Note: the PDK is modified. The flow below ran on IHP SG13G2 with a modified .lib file, in which the cells' delays, pin capacitances and power were randomly rescaled. The results are therefore not those of the original IHP SG13G2. The other PDK files (.lef, .gds, wire RC) are unchanged.

**config.mk**
```make
export PLATFORM = ihp-sg13g2
export DESIGN_NAME = multicycle_control
export DESIGN_NICKNAME = d
export VERILOG_FILES = /design/src/rtl/multicycle_control.sv
export SDC_FILE = /design/constraint.sdc
export NUM_CORES = 1
export LEC_CHECK = 0
export BUFFER_PORTS_ARGS = -buffer_cell sg13g2_buf_2
export CORE_MARGIN = 24
export CORE_UTILIZATION = 25
export CTS_BUF_LIST = sg13g2_buf_8 sg13g2_buf_16
export DETAILED_ROUTE_END_ITERATION = 12
export LIB_FILES = /design/modified/sg13g2_stdcell_typ_1p20V_25C.lib
export PLACE_DENSITY = 0.47
export SETUP_SLACK_MARGIN = 0.02
export SLEW_MARGIN = 20
export SYNTH_ARGS = -nofsm -noshare
export SYNTH_HDL_FRONTEND = slang
export SYNTH_SLANG_ARGS = --single-unit
```
**constraint.sdc**
```tcl
create_clock -name clk -period 0.8 [get_ports clk]
set_input_delay 0.12 -clock clk [delete_from_list [all_inputs] [get_ports clk]]
set_output_delay 0.12 -clock clk [all_outputs]
set_load 0.02 [all_outputs]
```
**src/rtl/multicycle_control.sv**
```systemverilog
// Multi-cycle MIPS control FSM: sequences the shared memory/ALU/IR/PC datapath
// per instruction, stalling on memory handshakes with an optional wait timeout.
module multicycle_control #(
   parameter int unsigned MEM_TIMEOUT = 255,
   parameter int unsigned CNT_W       = 8
) (
   input  logic       clk,
   input  logic       rst,
   input  logic [5:0] OpCode,
   input  logic       Zero,
   input  logic       mem_ready,
   output logic       PCWrite,
   output logic       PCWriteCond,
   output logic       PCEn,
   output logic       IorD,
   output logic       MemRead,
   output logic       MemWrite,
   output logic       IRWrite,
   output logic       MemtoReg,
   output logic       RegDst,
   output logic       RegWrite,
   output logic       ALUSrcA,
   output logic [1:0] ALUSrcB,
   output logic [3:0] ALUOp,
   output logic [1:0] PCSource,
   output logic       illegal_op,
   output logic       mem_timeout,
   output logic [3:0] state
);

   typedef enum logic [3:0] {
      FETCH  = 4'd0,
      DECODE = 4'd1,
      MEMADR = 4'd2,
      MEMRD  = 4'd3,
      MEMWB  = 4'd4,
      MEMWR  = 4'd5,
      EXEC   = 4'd6,
      RWB    = 4'd7,
      BRANCH = 4'd8,
      JUMP   = 4'd9
   } state_e;

   localparam logic [5:0] OP_R   = 6'b000000;
   localparam logic [5:0] OP_LW  = 6'b100011;
   localparam logic [5:0] OP_SW  = 6'b101011;
   localparam logic [5:0] OP_BEQ = 6'b000100;
   localparam logic [5:0] OP_J   = 6'b000010;

   localparam logic [CNT_W-1:0] TMO_VAL = CNT_W'(MEM_TIMEOUT);
   localparam bit               TMO_EN  = (MEM_TIMEOUT != 0);

   state_e           state_q, state_d;
   logic [5:0]       op_q, op_d;
   logic [CNT_W-1:0] cnt_q, cnt_d;
   logic             wait_st;
   logic             tmo_hit;

   // State, latched opcode and memory wait counter
   always_ff @(posedge clk) begin
      if (rst) begin
         state_q <= FETCH;
         op_q    <= '0;
         cnt_q   <= '0;
      end else begin
         state_q <= state_d;
         op_q    <= op_d;
         cnt_q   <= cnt_d;
      end
   end

   // Next state and datapath controls, all forced low while in reset
   always_comb begin
      state_d     = state_q;
      op_d        = op_q;
      cnt_d       = '0;
      PCWrite     = 1'b0;
      PCWriteCond = 1'b0;
      IorD        = 1'b0;
      MemRead     = 1'b0;
      MemWrite    = 1'b0;
      IRWrite     = 1'b0;
      MemtoReg    = 1'b0;
      RegDst      = 1'b0;
      RegWrite    = 1'b0;
      ALUSrcA     = 1'b0;
      ALUSrcB     = 2'b00;
      ALUOp       = 4'b0000;
      PCSource    = 2'b00;
      illegal_op  = 1'b0;
      mem_timeout = 1'b0;

      wait_st = (state_q == FETCH) || (state_q == MEMRD) || (state_q == MEMWR);
      tmo_hit = TMO_EN && wait_st && !mem_ready && (cnt_q == TMO_VAL);

      if (!rst) begin
         mem_timeout = tmo_hit;
         // Counter only survives a plain stall; any exit, completion or abort clears it
         if (wait_st && !mem_ready && !tmo_hit)
            cnt_d = (cnt_q == TMO_VAL) ? cnt_q : cnt_q + CNT_W'(1);

         case (state_q)
            FETCH: begin
               MemRead = 1'b1;
               ALUSrcB = 2'b01;
               if (mem_ready) begin
                  IRWrite = 1'b1;
                  PCWrite = 1'b1;
                  state_d = DECODE;
               end
            end
            DECODE: begin
               ALUSrcB = 2'b11;
               op_d    = OpCode;
               case (OpCode)
                  OP_LW, OP_SW: state_d = MEMADR;
                  OP_R:         state_d = EXEC;
                  OP_BEQ:       state_d = BRANCH;
                  OP_J:         state_d = JUMP;
                  default: begin
                     illegal_op = 1'b1;
                     state_d    = FETCH;
                  end
               endcase
            end
            MEMADR: begin
               ALUSrcA = 1'b1;
               ALUSrcB = 2'b10;
               state_d = (op_q == OP_LW) ? MEMRD : MEMWR;
            end
            MEMRD: begin
               MemRead = 1'b1;
               IorD    = 1'b1;
               if (mem_ready)    state_d = MEMWB;
               else if (tmo_hit) state_d = FETCH;
            end
            MEMWB: begin
               RegWrite = 1'b1;
               MemtoReg = 1'b1;
               state_d  = FETCH;
            end
            MEMWR: begin
               MemWrite = 1'b1;
               IorD     = 1'b1;
               if (mem_ready || tmo_hit) state_d = FETCH;
            end
            EXEC: begin
               ALUSrcA = 1'b1;
               ALUOp   = 4'b0010;
               state_d = RWB;
            end
            RWB: begin
               RegWrite = 1'b1;
               RegDst   = 1'b1;
               state_d  = FETCH;
            end
            BRANCH: begin
               ALUSrcA     = 1'b1;
               ALUOp       = 4'b0001;
               PCWriteCond = 1'b1;
               PCSource    = 2'b01;
               state_d     = FETCH;
            end
            JUMP: begin
               PCWrite  = 1'b1;
               PCSource = 2'b10;
               state_d  = FETCH;
            end
            default: state_d = FETCH;
         endcase
      end
   end

   assign PCEn  = PCWrite | (PCWriteCond & Zero);
   assign state = rst ? FETCH : state_q;

endmodule

```
**ihp-sg13g2_excerpts/config.mk**
```make
# Excerpt of ihp-sg13g2/config.mk
# The design's config.mk overrides what is set with ?=.
export DONT_USE_CELLS += \
sg13g2_lgcp_1 \
sg13g2_sighold \
sg13g2_slgcp_1 \
sg13g2_dfrbp_2
export IO_PLACER_V ?= Metal2
export IO_PLACER_H ?= Metal3
export MIN_ROUTING_LAYER    ?= Metal2
export MAX_ROUTING_LAYER    ?= Metal5
```
**ihp-sg13g2_excerpts/tech.lef**
```lef
# Excerpt of ihp-sg13g2/lef/sg13g2_tech.lef
LAYER Metal2
  TYPE ROUTING ;
  DIRECTION VERTICAL ;
  PITCH 0.48 ;
  WIDTH 0.20 ;
END Metal2
LAYER Metal3
  TYPE ROUTING ;
  DIRECTION HORIZONTAL ;
  PITCH 0.42 ;
  WIDTH 0.20 ;
END Metal3
LAYER Metal4
  TYPE ROUTING ;
  DIRECTION VERTICAL ;
  PITCH 0.48 ;
  WIDTH 0.20 ;
END Metal4
LAYER Metal5
  TYPE ROUTING ;
  DIRECTION HORIZONTAL ;
  PITCH 0.42 ;
  WIDTH 0.20 ;
END Metal5
# Excerpt of ihp-sg13g2/lef/sg13g2_stdcell.lef
SITE CoreSite
  CLASS CORE ;
  SIZE 0.48 BY 3.78 ;
END CoreSite
```
**ihp-sg13g2_excerpts/setRC.tcl**
```tcl
# Excerpt of ihp-sg13g2/setRC.tcl
# kohm/um and pF/um, for estimates until the routed wires are extracted.
set_layer_rc -layer Metal2 -resistance 2.53519E-03 -capacitance 1.69121E-04
set_layer_rc -layer Metal3 -resistance 1.54329E-03 -capacitance 1.82832E-04
set_layer_rc -layer Metal4 -resistance 6.31424E-04 -capacitance 1.66454E-04
set_layer_rc -layer Metal5 -resistance 6.84051E-04 -capacitance 8.57431E-05
set_wire_rc -signal -resistance 2.07259E-03 -capacitance 1.73072E-04
set_wire_rc -clock -resistance 2.48603E-03 -capacitance 1.44812E-04
```
**ihp-sg13g2_excerpts/modified/cells.lib**
```liberty
/* modified .lib: these are not the original PDK's values */
/* An excerpt, not the whole library; the values are the modified ones that the flow read. Cells:
   for some kinds of gate, the type with the most total area after synthesis of run 1. Some cells of
   the worst setup path after synthesis of run 1 are included. Delay tables are given for some arcs
   of that path, cut to the rows and columns near its slews and loads. Where several tables fit an
   arc's edges, the slowest sets its delay; tables that set no delay on this path are left out.
   Further tables are examples, with their first few index points only. Other cells, attributes and
   tables are omitted. */
/* /design/modified/sg13g2_stdcell_typ_1p20V_25C.lib (modified) */
library (sg13g2_stdcell_typ_1p20V_25C) {
  delay_model : table_lookup;
  capacitive_load_unit (1,pf);
  leakage_power_unit : "1pW";
  time_unit : "1ns";
  voltage_unit : "1V";
  nom_voltage : 1.2;
  power_lut_template (POWER_7x7ds1) {
    variable_1 : input_transition_time;
    variable_2 : total_output_net_capacitance;
  }
  lu_table_template (TIMING_DELAY_7x7ds1) {
    variable_1 : input_net_transition;
    variable_2 : total_output_net_capacitance;
  }
  power_lut_template (passive_POWER_7x1ds1) {
    variable_1 : input_transition_time;
  }
  cell (sg13g2_a21o_1) {
    area : 12.7008;
    pin (X) {
      direction : "output";
      function : "((A1*A2)+B1)";
      max_capacitance : 0.3;
      timing () {
        related_pin : "A2";
        timing_sense : positive_unate;
        timing_type : combinational;
        when : "!B1";
        cell_rise (TIMING_DELAY_7x7ds1) {
          index_1 ("0.174, 0.3294");
          index_2 ("0.001, 0.0234, 0.039");
          values ( \
            "0.153545, 0.231419, 0.278912", \
            "0.193072, 0.273074, 0.32056" \
          );
        }
      }
    }
    pin (A1) {
      direction : "input";
      capacitance : 0.00217406;
      rise_capacitance : 0.00216798;
      fall_capacitance : 0.00218015;
    }
    pin (A2) {
      direction : "input";
      capacitance : 0.00224587;
      rise_capacitance : 0.00228111;
      fall_capacitance : 0.00221062;
    }
    pin (B1) {
      direction : "input";
      capacitance : 0.0021053;
      rise_capacitance : 0.00215677;
      fall_capacitance : 0.00205385;
    }
  }
  cell (sg13g2_a21oi_1) {
    area : 9.072;
    cell_leakage_power : 185.453;
    pin (Y) {
      direction : "output";
      function : "!((A1*A2)+B1)";
      max_capacitance : 0.3;
    }
    pin (A1) {
      direction : "input";
      capacitance : 0.00241114;
      rise_capacitance : 0.00238874;
      fall_capacitance : 0.00243354;
    }
    pin (A2) {
      direction : "input";
      capacitance : 0.00243959;
      rise_capacitance : 0.00247666;
      fall_capacitance : 0.00240253;
    }
    pin (B1) {
      direction : "input";
      capacitance : 0.00230263;
      rise_capacitance : 0.00235904;
      fall_capacitance : 0.00224623;
    }
  }
  cell (sg13g2_and2_1) {
    area : 9.072;
    cell_leakage_power : 191.278;
    pin (X) {
      direction : "output";
      function : "(A*B)";
      max_capacitance : 0.3;
      timing () {
        related_pin : "A";
        timing_sense : positive_unate;
        timing_type : combinational;
        cell_rise (TIMING_DELAY_7x7ds1) {
          index_1 ("0.0186, 0.0966");
          index_2 ("0.001, 0.0234, 0.039");
          values ( \
            "0.0669605, 0.136433, 0.180573", \
            "0.0994721, 0.169927, 0.213991" \
          );
        }
      }
    }
    pin (A) {
      direction : "input";
      capacitance : 0.00277139;
      rise_capacitance : 0.00277336;
      fall_capacitance : 0.00276941;
    }
    pin (B) {
      direction : "input";
      capacitance : 0.00276437;
      rise_capacitance : 0.00282256;
      fall_capacitance : 0.00270619;
    }
  }
  cell (sg13g2_buf_1) {
    area : 7.2576;
    cell_leakage_power : 246.007;
    pin (X) {
      direction : "output";
      function : "A";
      max_capacitance : 0.3;
      timing () {
        related_pin : "A";
        timing_sense : positive_unate;
        timing_type : combinational;
        cell_fall (TIMING_DELAY_7x7ds1) {
          index_1 ("0.0186, 0.0966");
          index_2 ("0.001, 0.0234");
          values ( \
            "0.0384698, 0.0787604", \
            "0.0624013, 0.103759" \
          );
        }
      }
    }
    pin (A) {
      direction : "input";
      capacitance : 0.00192388;
      rise_capacitance : 0.00194882;
      fall_capacitance : 0.00189894;
    }
  }
  cell (sg13g2_dfrbpq_1) {
    area : 48.9888;
    cell_leakage_power : 842.351;
    pin (Q) {
      direction : "output";
      function : "IQ";
      max_capacitance : 0.3;
      timing () {
        related_pin : "CLK";
        timing_sense : non_unate;
        timing_type : rising_edge;
        cell_rise (TIMING_DELAY_7x7ds1) {
          index_1 ("0.0186, 0.0966, 0.174");
          index_2 ("0.001, 0.0234");
          values ( \
            "0.104729, 0.148443", \
            "0.129902, 0.174", \
            "0.1471, 0.191118" \
          );
        }
      }
    }
    pin (CLK) {
      direction : "input";
      capacitance : 0.00301895;
      rise_capacitance : 0.00323659;
      fall_capacitance : 0.00276504;
      internal_power () {
        rise_power (passive_POWER_7x1ds1) {
          index_1 ("0.0186, 0.0966, 0.174");
          values ( \
            "0.0127038, 0.0122596, 0.0122899" \
          );
        }
      }
    }
    pin (D) {
      direction : "input";
      capacitance : 0.00154739;
      rise_capacitance : 0.00153639;
      fall_capacitance : 0.00155839;
    }
    pin (RESET_B) {
      direction : "input";
      capacitance : 0.00554446;
      rise_capacitance : 0.00555528;
      fall_capacitance : 0.00553543;
    }
    ff (IQ,IQN) {
      clear : "RESET_B'";
      clocked_on : "CLK";
      next_state : "D";
    }
  }
  cell (sg13g2_inv_1) {
    area : 5.4432;
    cell_leakage_power : 148.688;
    pin (Y) {
      direction : "output";
      function : "!(A)";
      max_capacitance : 0.3;
      timing () {
        related_pin : "A";
        timing_sense : negative_unate;
        timing_type : combinational;
        cell_rise (TIMING_DELAY_7x7ds1) {
          index_1 ("0.0186, 0.0966");
          index_2 ("0.001, 0.0234, 0.039");
          values ( \
            "0.0178913, 0.0738603, 0.111479", \
            "0.0346551, 0.11082, 0.149938" \
          );
        }
      }
    }
    pin (A) {
      direction : "input";
      capacitance : 0.00355564;
      rise_capacitance : 0.00361981;
      fall_capacitance : 0.00349148;
    }
  }
  cell (sg13g2_mux2_1) {
    area : 18.144;
    cell_leakage_power : 413.85;
    pin (X) {
      direction : "output";
      function : "(!S*A0)+(S*A1)";
      max_capacitance : 0.3;
      timing () {
        related_pin : "A0";
        timing_sense : positive_unate;
        timing_type : combinational;
        cell_rise (TIMING_DELAY_7x7ds1) {
          index_1 ("0.0186, 0.0966");
          index_2 ("0.001, 0.0234");
          values ( \
            "0.0583219, 0.110455", \
            "0.0845385, 0.136917" \
          );
        }
      }
    }
    pin (A0) {
      direction : "input";
      capacitance : 0.00236347;
      rise_capacitance : 0.00239956;
      fall_capacitance : 0.00232737;
    }
    pin (A1) {
      direction : "input";
      capacitance : 0.00245192;
      rise_capacitance : 0.00248787;
      fall_capacitance : 0.00241597;
    }
    pin (S) {
      direction : "input";
      capacitance : 0.00429276;
      rise_capacitance : 0.0043321;
      fall_capacitance : 0.00425343;
    }
  }
  cell (sg13g2_nand2_1) {
    area : 7.2576;
    cell_leakage_power : 183.615;
    pin (Y) {
      direction : "output";
      function : "!(A*B)";
      max_capacitance : 0.3;
      internal_power () {
        related_pin : "B";
        rise_power (POWER_7x7ds1) {
          index_1 ("0.0186, 0.0966, 0.174");
          index_2 ("0.001, 0.0234, 0.039");
          values ( \
            "0.00191815, 0.00206323, 0.00203896", \
            "0.00176814, 0.00192937, 0.00193448", \
            "0.00188254, 0.00186873, 0.00190522" \
          );
        }
      }
    }
    pin (A) {
      direction : "input";
      capacitance : 0.00300137;
      rise_capacitance : 0.00304475;
      fall_capacitance : 0.00295799;
    }
    pin (B) {
      direction : "input";
      capacitance : 0.00309724;
      rise_capacitance : 0.00321987;
      fall_capacitance : 0.00297461;
    }
  }
  cell (sg13g2_nand2b_1) {
    area : 9.072;
    pin (Y) {
      direction : "output";
      function : "!(!A_N*B)";
      max_capacitance : 0.3;
      timing () {
        related_pin : "A_N";
        timing_sense : positive_unate;
        timing_type : combinational;
        cell_fall (TIMING_DELAY_7x7ds1) {
          index_1 ("0.0186, 0.0966");
          index_2 ("0.001, 0.0234, 0.039");
          values ( \
            "0.0570118, 0.144404, 0.202716", \
            "0.0863209, 0.174253, 0.232705" \
          );
        }
      }
    }
    pin (A_N) {
      direction : "input";
      capacitance : 0.00233187;
      rise_capacitance : 0.00236298;
      fall_capacitance : 0.00230075;
    }
    pin (B) {
      direction : "input";
      capacitance : 0.00314638;
      rise_capacitance : 0.00326946;
      fall_capacitance : 0.00302332;
    }
  }
  cell (sg13g2_nor2_1) {
    area : 7.2576;
    cell_leakage_power : 147.604;
    pin (Y) {
      direction : "output";
      function : "!(A+B)";
      max_capacitance : 0.3;
      internal_power () {
        related_pin : "B";
        rise_power (POWER_7x7ds1) {
          index_1 ("0.0186, 0.0966, 0.174");
          index_2 ("0.001, 0.0234");
          values ( \
            "0.00244761, 0.00290542", \
            "0.00235621, 0.00262787", \
            "0.00252505, 0.00260363" \
          );
        }
      }
    }
    pin (A) {
      direction : "input";
      capacitance : 0.0026758;
      rise_capacitance : 0.00265072;
      fall_capacitance : 0.00270088;
    }
    pin (B) {
      direction : "input";
      capacitance : 0.00256877;
      rise_capacitance : 0.00263364;
      fall_capacitance : 0.0025039;
    }
  }
  cell (sg13g2_nor4_1) {
    area : 10.8864;
    pin (Y) {
      direction : "output";
      function : "!(A+B+C+D)";
      max_capacitance : 0.3;
      timing () {
        related_pin : "D";
        timing_sense : negative_unate;
        timing_type : combinational;
        cell_rise (TIMING_DELAY_7x7ds1) {
          index_1 ("0.0186, 0.0966, 0.174");
          index_2 ("0.0234, 0.039, 0.0648");
          values ( \
            "0.218038, 0.335419, 0.529357", \
            "0.234342, 0.352272, 0.546819", \
            "0.251688, 0.369517, 0.564079" \
          );
        }
      }
    }
    pin (A) {
      direction : "input";
      capacitance : 0.00262834;
      rise_capacitance : 0.00259811;
      fall_capacitance : 0.00265856;
    }
    pin (B) {
      direction : "input";
      capacitance : 0.00264264;
      rise_capacitance : 0.00263461;
      fall_capacitance : 0.00265067;
    }
    pin (C) {
      direction : "input";
      capacitance : 0.00261565;
      rise_capacitance : 0.00262783;
      fall_capacitance : 0.00260346;
    }
    pin (D) {
      direction : "input";
      capacitance : 0.00249268;
      rise_capacitance : 0.00257352;
      fall_capacitance : 0.00241184;
    }
  }
  cell (sg13g2_o21ai_1) {
    area : 9.072;
    cell_leakage_power : 278.608;
    pin (Y) {
      direction : "output";
      function : "!((A1+A2)*B1)";
      max_capacitance : 0.3;
      timing () {
        related_pin : "A1";
        timing_sense : negative_unate;
        timing_type : combinational;
        cell_rise (TIMING_DELAY_7x7ds1) {
          index_1 ("0.0186, 0.0966");
          index_2 ("0.001, 0.0234, 0.039");
          values ( \
            "0.0588205, 0.196792, 0.291266", \
            "0.0839065, 0.225308, 0.320031" \
          );
        }
      }
    }
    pin (A1) {
      direction : "input";
      capacitance : 0.00397843;
      rise_capacitance : 0.00408773;
      fall_capacitance : 0.00386913;
    }
    pin (A2) {
      direction : "input";
      capacitance : 0.00394191;
      rise_capacitance : 0.0041625;
      fall_capacitance : 0.00372132;
    }
    pin (B1) {
      direction : "input";
      capacitance : 0.00378736;
      rise_capacitance : 0.00389355;
      fall_capacitance : 0.00368118;
    }
  }
  cell (sg13g2_or4_1) {
    area : 14.5152;
    cell_leakage_power : 269.317;
    pin (X) {
      direction : "output";
      function : "(A+B+C+D)";
      max_capacitance : 0.3;
      timing () {
        related_pin : "A";
        timing_sense : positive_unate;
        timing_type : combinational;
        cell_rise (TIMING_DELAY_7x7ds1) {
          index_1 ("0.0186, 0.0966");
          index_2 ("0.001, 0.0234, 0.039");
          values ( \
            "0.0641725, 0.130331, 0.172307", \
            "0.105098, 0.171112, 0.213102" \
          );
        }
      }
    }
    pin (A) {
      direction : "input";
      capacitance : 0.00292427;
      rise_capacitance : 0.00293915;
      fall_capacitance : 0.00290939;
    }
    pin (B) {
      direction : "input";
      capacitance : 0.00282178;
      rise_capacitance : 0.00286144;
      fall_capacitance : 0.00278213;
    }
    pin (C) {
      direction : "input";
      capacitance : 0.00278476;
      rise_capacitance : 0.00284237;
      fall_capacitance : 0.00272716;
    }
    pin (D) {
      direction : "input";
      capacitance : 0.00269199;
      rise_capacitance : 0.00280982;
      fall_capacitance : 0.00257415;
    }
  }
  cell (sg13g2_tiehi) {
    area : 7.2576;
    cell_leakage_power : 94.6477;
    pin (L_HI) {
      direction : "output";
      function : "1";
    }
  }
  cell (sg13g2_xor2_1) {
    area : 14.5152;
    cell_leakage_power : 445.409;
    pin (X) {
      direction : "output";
      function : "(A^B)";
      max_capacitance : 0.3;
      timing () {
        related_pin : "A";
        timing_sense : non_unate;
        timing_type : combinational;
        cell_rise (TIMING_DELAY_7x7ds1) {
          index_1 ("0.0186, 0.0966, 0.174");
          index_2 ("0.001, 0.0234");
          values ( \
            "0.0681224, 0.221174", \
            "0.101314, 0.25957", \
            "0.121626, 0.291891" \
          );
        }
      }
    }
    pin (A) {
      direction : "input";
      capacitance : 0.00649216;
      rise_capacitance : 0.00656942;
      fall_capacitance : 0.00641487;
    }
    pin (B) {
      direction : "input";
      capacitance : 0.00580324;
      rise_capacitance : 0.00589495;
      fall_capacitance : 0.00571153;
    }
  }
}
```
# results with the modified .lib
Use of the excerpt's cells after synthesis of run 1 --
Cells by type:
- dfrbpq_1 | number 18, area 881.8 um2
- nor2_1 | number 24, area 174.2 um2
- nand2_1 | number 20, area 145.2 um2
- a21oi_1 | number 9, area 81.6 um2
- xor2_1 | number 5, area 72.6 um2
- nor4_1 | number 6, area 65.3 um2
- buf_1 | number 7, area 50.8 um2
- o21ai_1 | number 5, area 45.4 um2
- inv_1 | number 8, area 43.5 um2
- and2_1 | number 4, area 36.3 um2
- or4_1 | number 2, area 29.0 um2
- nand2b_1 | number 3, area 27.2 um2
- mux2_1 | number 1, area 18.1 um2
- a21o_1 | number 1, area 12.7 um2
- tiehi | number 1, area 7.3 um2
- types not in the excerpt (17) | number 39, area 435.4 um2
- total | number 153, area 2126.4 um2

Worst setup path after synthesis of run 1, arc by arc --
OpenSTA, ideal clock, no wires.
Start of the path: path type input-to-output, arrival at the input port 0.1200 ns
Arcs:
- buf_1 | timing arc A to X, edges fall to fall, input transition 0.0000 ns, fanout 7, load capacitance 0.0166 pF, arc delay 0.0606 ns, output arrival 0.1806 ns
- nand2b_1 | timing arc A_N to Y, edges fall to fall, input transition 0.0435 ns, fanout 3, load capacitance 0.0086 pF, arc delay 0.0960 ns, output arrival 0.2766 ns
- nor4_1 | timing arc D to Y, edges fall to rise, input transition 0.0593 ns, fanout 4, load capacitance 0.0262 pF, arc delay 0.2475 ns, output arrival 0.5241 ns
- a21o_1 | timing arc A2 to X, edges rise to rise, input transition 0.3114 ns, fanout 1, load capacitance 0.0200 pF, arc delay 0.2561 ns, output arrival 0.7802 ns
End of the path: arrival time 0.7802 ns, data required time 0.6800 ns, setup slack -0.1002 ns

# results with the modified .lib
==> results.yml, run 1 <==
cells_and_area:
  regArea_um2: 891
  final_core_util_pct: 40.6
  mostFrequentLayoutCells: "buf_2 (39), buf_1 (39), tiehi (18)"
  num-nets-final: 265
  n_fill_cell: 553
  multi_input_area_um2: 1190
  area_growth_pct: 53.0
  design_area_um2: 3250
  drive_gt1_share_pct: 33.3
  antennaDiodeCount: 0
yosys:
  synth_warnings: 1
  yosys.area.top_type: "dfrbpq_1"
  seq_area_frac_synth_pct: 41.5
  ys_seq_elements: 18
  synth_cells: 153
  synth_area_um2: 2130
  ys_top_cells_by_area: "dfrbpq_1 (41%), nor2_1 (8.2%), nand2_1 (6.8%)"
  synth_cell_types: 32
  synth_top_area_share_pct: 41.5
  avgSynthCellArea_um2: 13.9
clock_network:
  hold_buffers: 0
  clock_latency_ns: 0.10
  cts_buffers: 5
  cts_tree: "built"
  cts_root_buffer: "buf_8"
  cts_max_level: 2
  path_clk_slew_ns: 0.02
  cts_sinks: 18
  ctsLongestPathBuffers: 2
pwr:
  ir_drop_uv: 5930
  power_density_nw_per_um2: 933
  p_leak_nw: 520
  power_frac_seq_pct: 49.8
  power.internal_mw: 2.50
  p_comb_share_pct: 20.2
  power_frac_clock_pct: 30.0
  netSwitchingFraction_pct: 17.7
  p_sw_mw: 0.538
sta:
  skew_ns: 0.00163
  finalMaxSlewViolations: 0
  rsz0062_at_grt: "true"
  maxClockFrequency_mhz: 1110
  layout_min_cycle_time_ns: 0.898
  timing.final.crit_share_pct: 112
  max_slew.worst_pin.slew_ns: 0.180
  setup_violations: 11
  report.final.hold_viol_count: 0
  slew-limit-headroom_pct: 92.8
  finalWorstSetupSlack_ns: -0.0980
  drv_fanout: 0
route:
  wl_per_cell_um: 20.4
  drt_wl_total_um: 5200
  dr.pass1.iters: 4
  drtAntennaViolNets: 0
  drcViolationCount: 0
  drt_iter0_drc: 61
  dr_total_vias: 1262
  vias_per_cell: 4.95
floorplan:
  rows: 23
  die_h_um: 140
  ios: 35
  core-area_um2: 8010
  die_w_um: 140
  n_tap_cell: 0
  dieArea_um2: 19700
  initial_core_util_pct: 26.5
global_routing:
  grt_pass1_vias: 1337
  grt_pass1_wl_um: 8250
  grt_use_total_pct: 3.74
  grt.overflow.total: 0
  antenna_found_initial: 0
  grt_max_degree: 9
run_status:
  outcome: "complete, but fails checks"
  failed_checks: "negative setup slack"
worst_setup_path:
  cp-end-kind: "flip-flop"
  cp-start-kind: "flip-flop"
  required_ns: 0.80
  crit_fanout: 4
  path_class: "flip-flop to flip-flop"
  cp.arrival_ns: 0.90
hold_path:
  holdCritPathClass: "input port to flip-flop"
placement:
  place_area_um2: 2760
  numPortBuffers: 32
  detailed_place_hpwl_um: 4030
  gp_congestion: 0.524
flow_run:
  max_cap_viol_count: 0
-- timing repair --
action,CTS,global route
pin swaps,13,10
setup buffers,7,14
setup endpoints to repair,26,30
resized for setup,20,32
-- worst max-delay path, stage by stage, from the launching register on --
cell and delay (ns):
dfrbpq_2 0.12, xor2_1 0.14, a21oi_2 0.09, buf_1 0.06, or4_1 0.21, a221oi_1 0.18
-- sequential cells by signal (all words and copies together), names as in the netlist --
register and flops:
cnt_q 8, op_q 6, state_q 4
-- Yosys cell counts (all sizes together) --
library cell   n
and2           4
o21ai          5
a221oi         1
or4            2
or2            2
mux2           1
nand2         21
nor2b          4
xnor2          4
and4           2
nand2b         3
tielo          1
and3           1
a21o           1
or3            2
nand4          2
dfrbpq        18
nand3          3
nor3           9
tiehi          1
nor2          24
nor4           6
xor2           5
a21oi         10
buf           11
inv            8
a22oi          2
-- worst paths after layout --
path                            depth (start not counted)  startpoint    endpoint  slack (ns)
worst min register to register                          2     op_q[2]     op_q[2]        0.22
worst max-delay path                                    5  state_q[1]  state_q[2]        -0.1
worst min-delay path                                    3   OpCode[3]     op_q[3]        0.17
worst max register to register                          5  state_q[1]  state_q[2]        -0.1
-- power by group through the flow --
| stage | sequential, mW | clock, mW | combinational, mW |
|---|---|---|---|
| finish | 1.51 | 0.911 | 0.613 |
| global route | 1.51 | 0.974 | 0.676 |
| CTS | 1.51 | 0.938 | 0.502 |
| detailed placement | 1.51 | 0 | 0.452 |
| global placement | 1.51 | 0 | 0.453 |
| floorplan | 1.50 | 0 | 0.298 |
-- per-layer routing --
metal / GRT usage [%] / routed length (um) / vias up
Metal4: 0 / 69 / 0
Metal2: 8.35 / 2560 / 538
Metal1: - / - / 706
Metal5: 0 / 0 / -
Metal3: 6.77 / 2580 / 18
-- metrics by stage --
step	setup TNS [ns]	power (mW)	setup slack, ns	cells	hold slack, ns
5_1_grt	-1.76	3.16	-0.187	255	0.174
4_1_cts	-0.679	2.95	-0.0870	244	0.167
3_5_place_dp	-0.210	1.97	-0.0470	231	0.216
3_3_place_gp	-0.0867	1.97	-0.0283	231	0.216
6_report	-0.660	3.04	-0.0980	255	0.171
2_1_floorplan	-0.00421	1.80	-0.00421	171	0.180
-- cell type report --
| cell class | instances | area share [%] |
|---|---|---|
| multi-input cells | 114 | 36.5 |
| flip-flops and latches | 18 | 27.4 |
| repair buffers | 88 | 26.3 |
| tie cells | 20 | 4.46 |
| clock buffers | 5 | 3.63 |
| inverters | 8 | 1.45 |
| clock inverters | 2 | 0.335 |
-- kinds of logic after synthesis --
family	count (synthesis)	synth area share, %
muxes	1	0.853
and+or+nand+nor	85	34.8
xor gates and xnor gates	9	6.14
other	2	0.683
buffers and inverters	19	7.08
DFF	18	41.5
AOI/OAI and AO/OA	19	8.96
(Power assumes the default switching activity.)
==> run 2, diff against run 1 <==
- CTS_CLUSTER_DIAMETER: unset -> 30
- PLACE_DENSITY: 0.47 -> 0.43
# results with the modified .lib
==> run 2 against run 1 <==
  * The flow still finishes with violations (negative setup slack)
  * Register-to-register slack got worse by 0.04 ns
  * Critical path depth is 2 higher
  * Clock skew hardly changed
  * First-iteration DRC count rose by 74%
  * Critical endpoint is now state_q[1]
  * Clock power up 1%
  * Final area up 0.84%
  * Non-clock buffer count is 3 lower
==> results.yml, run 2 (synthesis gave the netlist of run 1 again) <==
run_status:
  outcome: "complete, but fails checks"
  failed_checks: "negative setup slack"
cells_and_area:
  area_growth_pct: 54.3
  fin_cells: 252
  drive_gt1_share_pct: 35.7
  num-nets-final: 262
  design_area_um2: 3280
  top_register: "cnt_q"
  final_core_util_pct: 40.9
  largestRegisters: "cnt_q (8), op_q (6), state_q (4)"
  layout.cells.most_common: "buf_2"
  largest_register_ff_count: 8
  antennaDiodeCount: 0
  mostFrequentLayoutCells: "buf_2 (38), buf_1 (37), nor2_1 (18), tiehi (18), buf_8 (14)"
sta:
  drv_fanout: 0
  finalWorstSetupSlack_ns: -0.136
  rsz0062_at_grt: "true"
  layout_min_cycle_time_ns: 0.936
  finalMaxSlewViolations: 0
  tns_ns: -0.478
  setup_violations: 4
  slew-limit-headroom_pct: 93.5
  report.final.hold_viol_count: 0
  hold-worst-slack_ns: 0.177
  timing.final.crit_share_pct: 117
  maxClockFrequency_mhz: 1070
  skew_ns: 0.00129
  max_slew.worst_pin.slew_ns: 0.163
placement:
  gp_congestion: 0.482
  place_area_um2: 2780
  numPortBuffers: 32
  dp_slack_ns: -0.0554
  detailed_place_hpwl_um: 4350
  dp_cells: 234
global_routing:
  grt_pass1_vias: 1264
  grt_pass1_wl_um: 8360
  antenna_found_initial: 0
  grt.overflow.total: 0
  grt_use_total_pct: 3.82
  grt_max_degree: 8
hold_path:
  holdPathEnd: "op_q[3]"
  worstHoldPathCells: 3
  hp-start: "OpCode[3]"
  holdCritPathClass: "input port to flip-flop"
route:
  wl_per_cell_um: 21.9
  vias_per_cell: 5.21
  dr.pass1.iters: 4
  drcViolationCount: 0
  metal2_length_um: 3330
  dr_total_vias: 1312
  drtAntennaViolNets: 0
  metal4_length_um: 123
  drt_iter0_drc: 106
  drt_wl_total_um: 5530
  wl_metal3_um: 2080
worst_setup_path:
  slowest_delay_ns: 0.21
  r2r_cells: 7
  cpMostUsedCell: "buf_2"
  crit_fanout: 3
  cp_cell_sequence: "xor2_1, a21oi_2, buf_2, or4_1, buf_2, or3_1, o21ai_1"
  path_class: "flip-flop to flip-flop"
  cp.arrival_ns: 0.95
  rr_startpoint: "state_q[1]"
  cp-end-kind: "flip-flop"
  slowest_stage: "or4_1"
  required_ns: 0.81
  cp-startpoint: "state_q[1]"
  worstReg2RegEnd: "state_q[1]"
  r2r_setup_slack_ns: -0.14
  cp-start-kind: "flip-flop"
floorplan:
  initial_core_util_pct: 26.5
  dieArea_um2: 19700
  core-area_um2: 8010
  die_w_um: 140
  rows: 23
  die_h_um: 140
  ios: 35
  n_tap_cell: 0
pwr:
  p_leak_nw: 525
  ir_drop_uv: 6010
  power_density_nw_per_um2: 927
  total_power_mw: 3.04
flow_run:
  max_cap_viol_count: 0
clock_network:
  cts_sinks: 18
  cts_tree: "built"
  cts_root_buffer: "buf_8"
  clock_latency_ns: 0.10
  ctsLongestPathBuffers: 2
  cts_max_level: 2
  cts_buffers: 5
  path_clk_slew_ns: 0.02
  hold_buffers: 0
## run 2: changes by cell type in the layout (fill, tap and decap cells not counted), sizes merged
cell / previous run / this run
buf: 93 / 90
## run 2: repair_timing
action | CTS | global route
endpoints found under the setup margin | 29 | 34
setup buffers | 5 | 6
gates resized for setup | 24 | 32
pin swaps | 7 | 15
cloned | 0 | 0
## run 2: worst max-delay path by stage
| stage | end | depth (start not counted) |
|---|---|---|
| 4_1_cts | mem_timeout | 7 |
| 3_5_place_dp | state_q[2] | 4 |
| 3_3_place_gp | state_q[1] | 5 |
| 5_1_grt | state_q[1] | 7 |
| 2_1_floorplan | state_q[1] | 5 |
| 6_report | state_q[1] | 7 |
## run 2: power breakdown
group	internal, mW	switching, mW
logic	0.328	0.283
clock network	0.662	0.258
registers	1.49	0.0219
total	2.48	0.563
## run 2: critical path: cells and delay by family (launching register included)
| kind | cells | cell delay [ns] |
|---|---|---|
| compound gates | 2 | 0.12 |
| xor+xnor | 1 | 0.14 |
| buf+inv | 2 | 0.13 |
| flops | 1 | 0.12 |
| simple gates | 2 | 0.33 |
## run 2: cell type report
| cell class | count | area (um^2) |
|---|---|---|
| tie cells | 20 | 145 |
| inverters | 8 | 49.0 |
| clock inverters | 2 | 10.9 |
| flip-flops and latches | 18 | 891 |
| multi-input cells | 114 | 1230 |
| fillers | 526 | 4730 |
| repair buffers | 85 | 840 |
| clock buffers | 5 | 118 |
## run 2: layer usage
layer	vias to the layer above	track usage (%)	part of all wire, %
Metal5	-	0	0
Metal4	0	0	2.2
Metal1	702	-	-
Metal3	20	5.57	38
Metal2	590	10.3	60
==> run 3, diff against run 2 <==
- GPL_TIMING_DRIVEN: unset -> 0
- RECOVER_POWER: unset -> 100
# results with the modified .lib
==> run 3 against run 2 <==
  * The run still ends with negative setup slack unresolved
  * Clock skew is 0.00097 ns higher
  * Critical path depth shrank 1
  * Via count is 5.7% lower
  * Cell count shrank 6.0%
  * Clock power is essentially flat
  * Maximum frequency is 3.3% higher
  * Largest cell class unchanged
  * Largest power group unchanged
==> results.yml, run 3 (synthesis gave the netlist of run 1 again) <==
floorplan:
  rows: 23
  ios: 35
  dieArea_um2: 19700
  core-area_um2: 8010
  n_tap_cell: 0
  initial_core_util_pct: 26.5
  die_w_um: 140
  die_h_um: 140
sta:
  timing.final.crit_share_pct: 113
  setup_violations: 12
  maxClockFrequency_mhz: 1100
  skew_ns: 0.00226
  rsz0062_at_grt: "true"
  tns_ns: -0.510
  max_slew.worst_pin.slew_ns: 0.180
  slew-limit-headroom_pct: 92.8
  finalMaxSlewViolations: 0
  report.final.hold_viol_count: 0
  finalWorstSetupSlack_ns: -0.106
  drv_fanout: 0
  layout_min_cycle_time_ns: 0.906
clock_network:
  cts_buffers: 5
  cts_sinks: 18
  cts_max_level: 2
  cts_tree: "built"
  ctsLongestPathBuffers: 2
  path_clk_slew_ns: 0.02
  clock_latency_ns: 0.10
  cts_root_buffer: "buf_8"
pwr:
  ir_drop_uv: 3160
  power.internal_mw: 2.50
  p_sw_mw: 0.548
  p_leak_nw: 531
  netSwitchingFraction_pct: 18.0
  power_frac_clock_pct: 30.2
  power_density_nw_per_um2: 945
  power_frac_seq_pct: 49.4
  p_comb_share_pct: 20.4
cells_and_area:
  largestRegisters: "cnt_q (8), op_q (6), state_q (4)"
  final_core_util_pct: 40.2
  drive_gt1_share_pct: 30.8
  layout.cells.most_common: "buf_1"
  mostFrequentLayoutCells: "buf_1 (35), buf_2 (21), tiehi (18)"
  area_growth_pct: 51.5
  top_register: "cnt_q"
  antennaDiodeCount: 0
  num-nets-final: 247
  largest_register_ff_count: 8
route:
  routed.top_layer: "Metal4"
  vias_per_cell: 5.22
  dr_total_vias: 1237
  drcViolationCount: 0
  wl_metal3_um: 2150
  metal2_length_um: 3120
  metal4_length_um: 51
  drt_iter0_drc: 65
  dr.pass1.iters: 4
  wl_per_cell_um: 22.4
  drt_wl_total_um: 5320
  drtAntennaViolNets: 0
global_routing:
  antenna_found_initial: 0
  grt.overflow.total: 0
  grt_use_total_pct: 3.72
  grt_pass1_vias: 1283
  grt_pass1_wl_um: 8150
  grt_max_degree: 9
placement:
  gp_congestion: 0.485
  numPortBuffers: 31
  detailed_place_hpwl_um: 4030
worst_setup_path:
  cp-end-kind: "flip-flop"
  crit_fanout: 3
  path_class: "flip-flop to flip-flop"
  cp-start-kind: "flip-flop"
  required_ns: 0.81
  slowest_stage: "or4_1"
  cp.arrival_ns: 0.91
  timing.critical_path.buf_inv: 1
  cp_top_family: "simple AND/OR/NAND/NOR gates"
  slowest_delay_ns: 0.24
  cp_cell_sequence: "xor2_1, a21oi_2, or4_1, buf_1, or3_1, o21ai_1"
flow_run:
  max_cap_viol_count: 0
hold_path:
  holdCritPathClass: "flip-flop to flip-flop"
run_status:
  outcome: "complete, but fails checks"
  failed_checks: "negative setup slack"
[run 3: changes by cell type in the layout (fill, tap and decap cells not counted), moves of 3 or more]
cell and change:
buf_2 -17, dfrbpq_1 -5, a21oi_1 +5, nand2_2 -6
dfrbpq_2 +5, a21oi_2 -5, nor3_1 +3, nand2_1 +6
nor3_2 -3
[run 3: worst paths after layout]
check / cells past startpoint / slack, ns / startpoint / end
setup / recovery: 6 / -0.11 / state_q[1] / state_q[1]
hold / removal: 1 / 0.17 / cnt_q[0] / cnt_q[0]
setup reg to reg: 6 / -0.11 / state_q[1] / state_q[1]
hold reg to reg: 1 / 0.17 / cnt_q[0] / cnt_q[0]
[run 3: per-stage QoR]
step	std cells	hold slack, ns	worst slack (ns)	area, um^2	total power [mW]
after detailed placement	207	0.198	-0.227	2600	1.95
after global placement	202	0.197	-0.154	2560	1.94
after CTS	232	0.172	-0.0962	3030	3.01
after global routing	237	0.183	-0.160	3220	3.17
after floorplan	171	0.180	-0.00421	2280	1.80
final	237	0.171	-0.106	3220	3.05
[run 3: final cells by class]
type / instances / area (um^2)
tie cells: 20 / 145
plain buffers: 10 / 131
flip-flops and latches: 18 / 900
clock buffers: 5 / 118
repair buffers: 60 / 679
multi-input cells: 114 / 1180
clock inverters: 2 / 10.9
inverters: 8 / 61.7
fillers: 531 / 4790
[run 3: repair_timing]
action	CTS	global route
setup endpoints to repair	36	33
pin swaps	13	11
gates resized for setup	35	27
hold buffers	0	0
setup buffers	19	10
[run 3: power by group through the flow]
stage / registers (mW) / logic, mW / clock network [mW]
floorplan: 1.50 / 0.298 / 0
detailed placement: 1.51 / 0.437 / 0
global placement: 1.51 / 0.430 / 0
global route: 1.51 / 0.667 / 0.994
CTS: 1.50 / 0.563 / 0.946
finish: 1.50 / 0.621 / 0.921
[run 3: worst register-to-register path: stages, from the launching register on]
cell and delay [ns]:
dfrbpq_2 0.12, xor2_1 0.14, a21oi_2 0.09, or4_1 0.24, buf_1 0.06, or3_1 0.13
o21ai_1 0.04
[run 3: metal layers]
metal	track usage, %	up-vias
Metal1	-	677
Metal2	9.48	551
Metal3	5.82	9
Metal4	0	0
Metal5	0	-
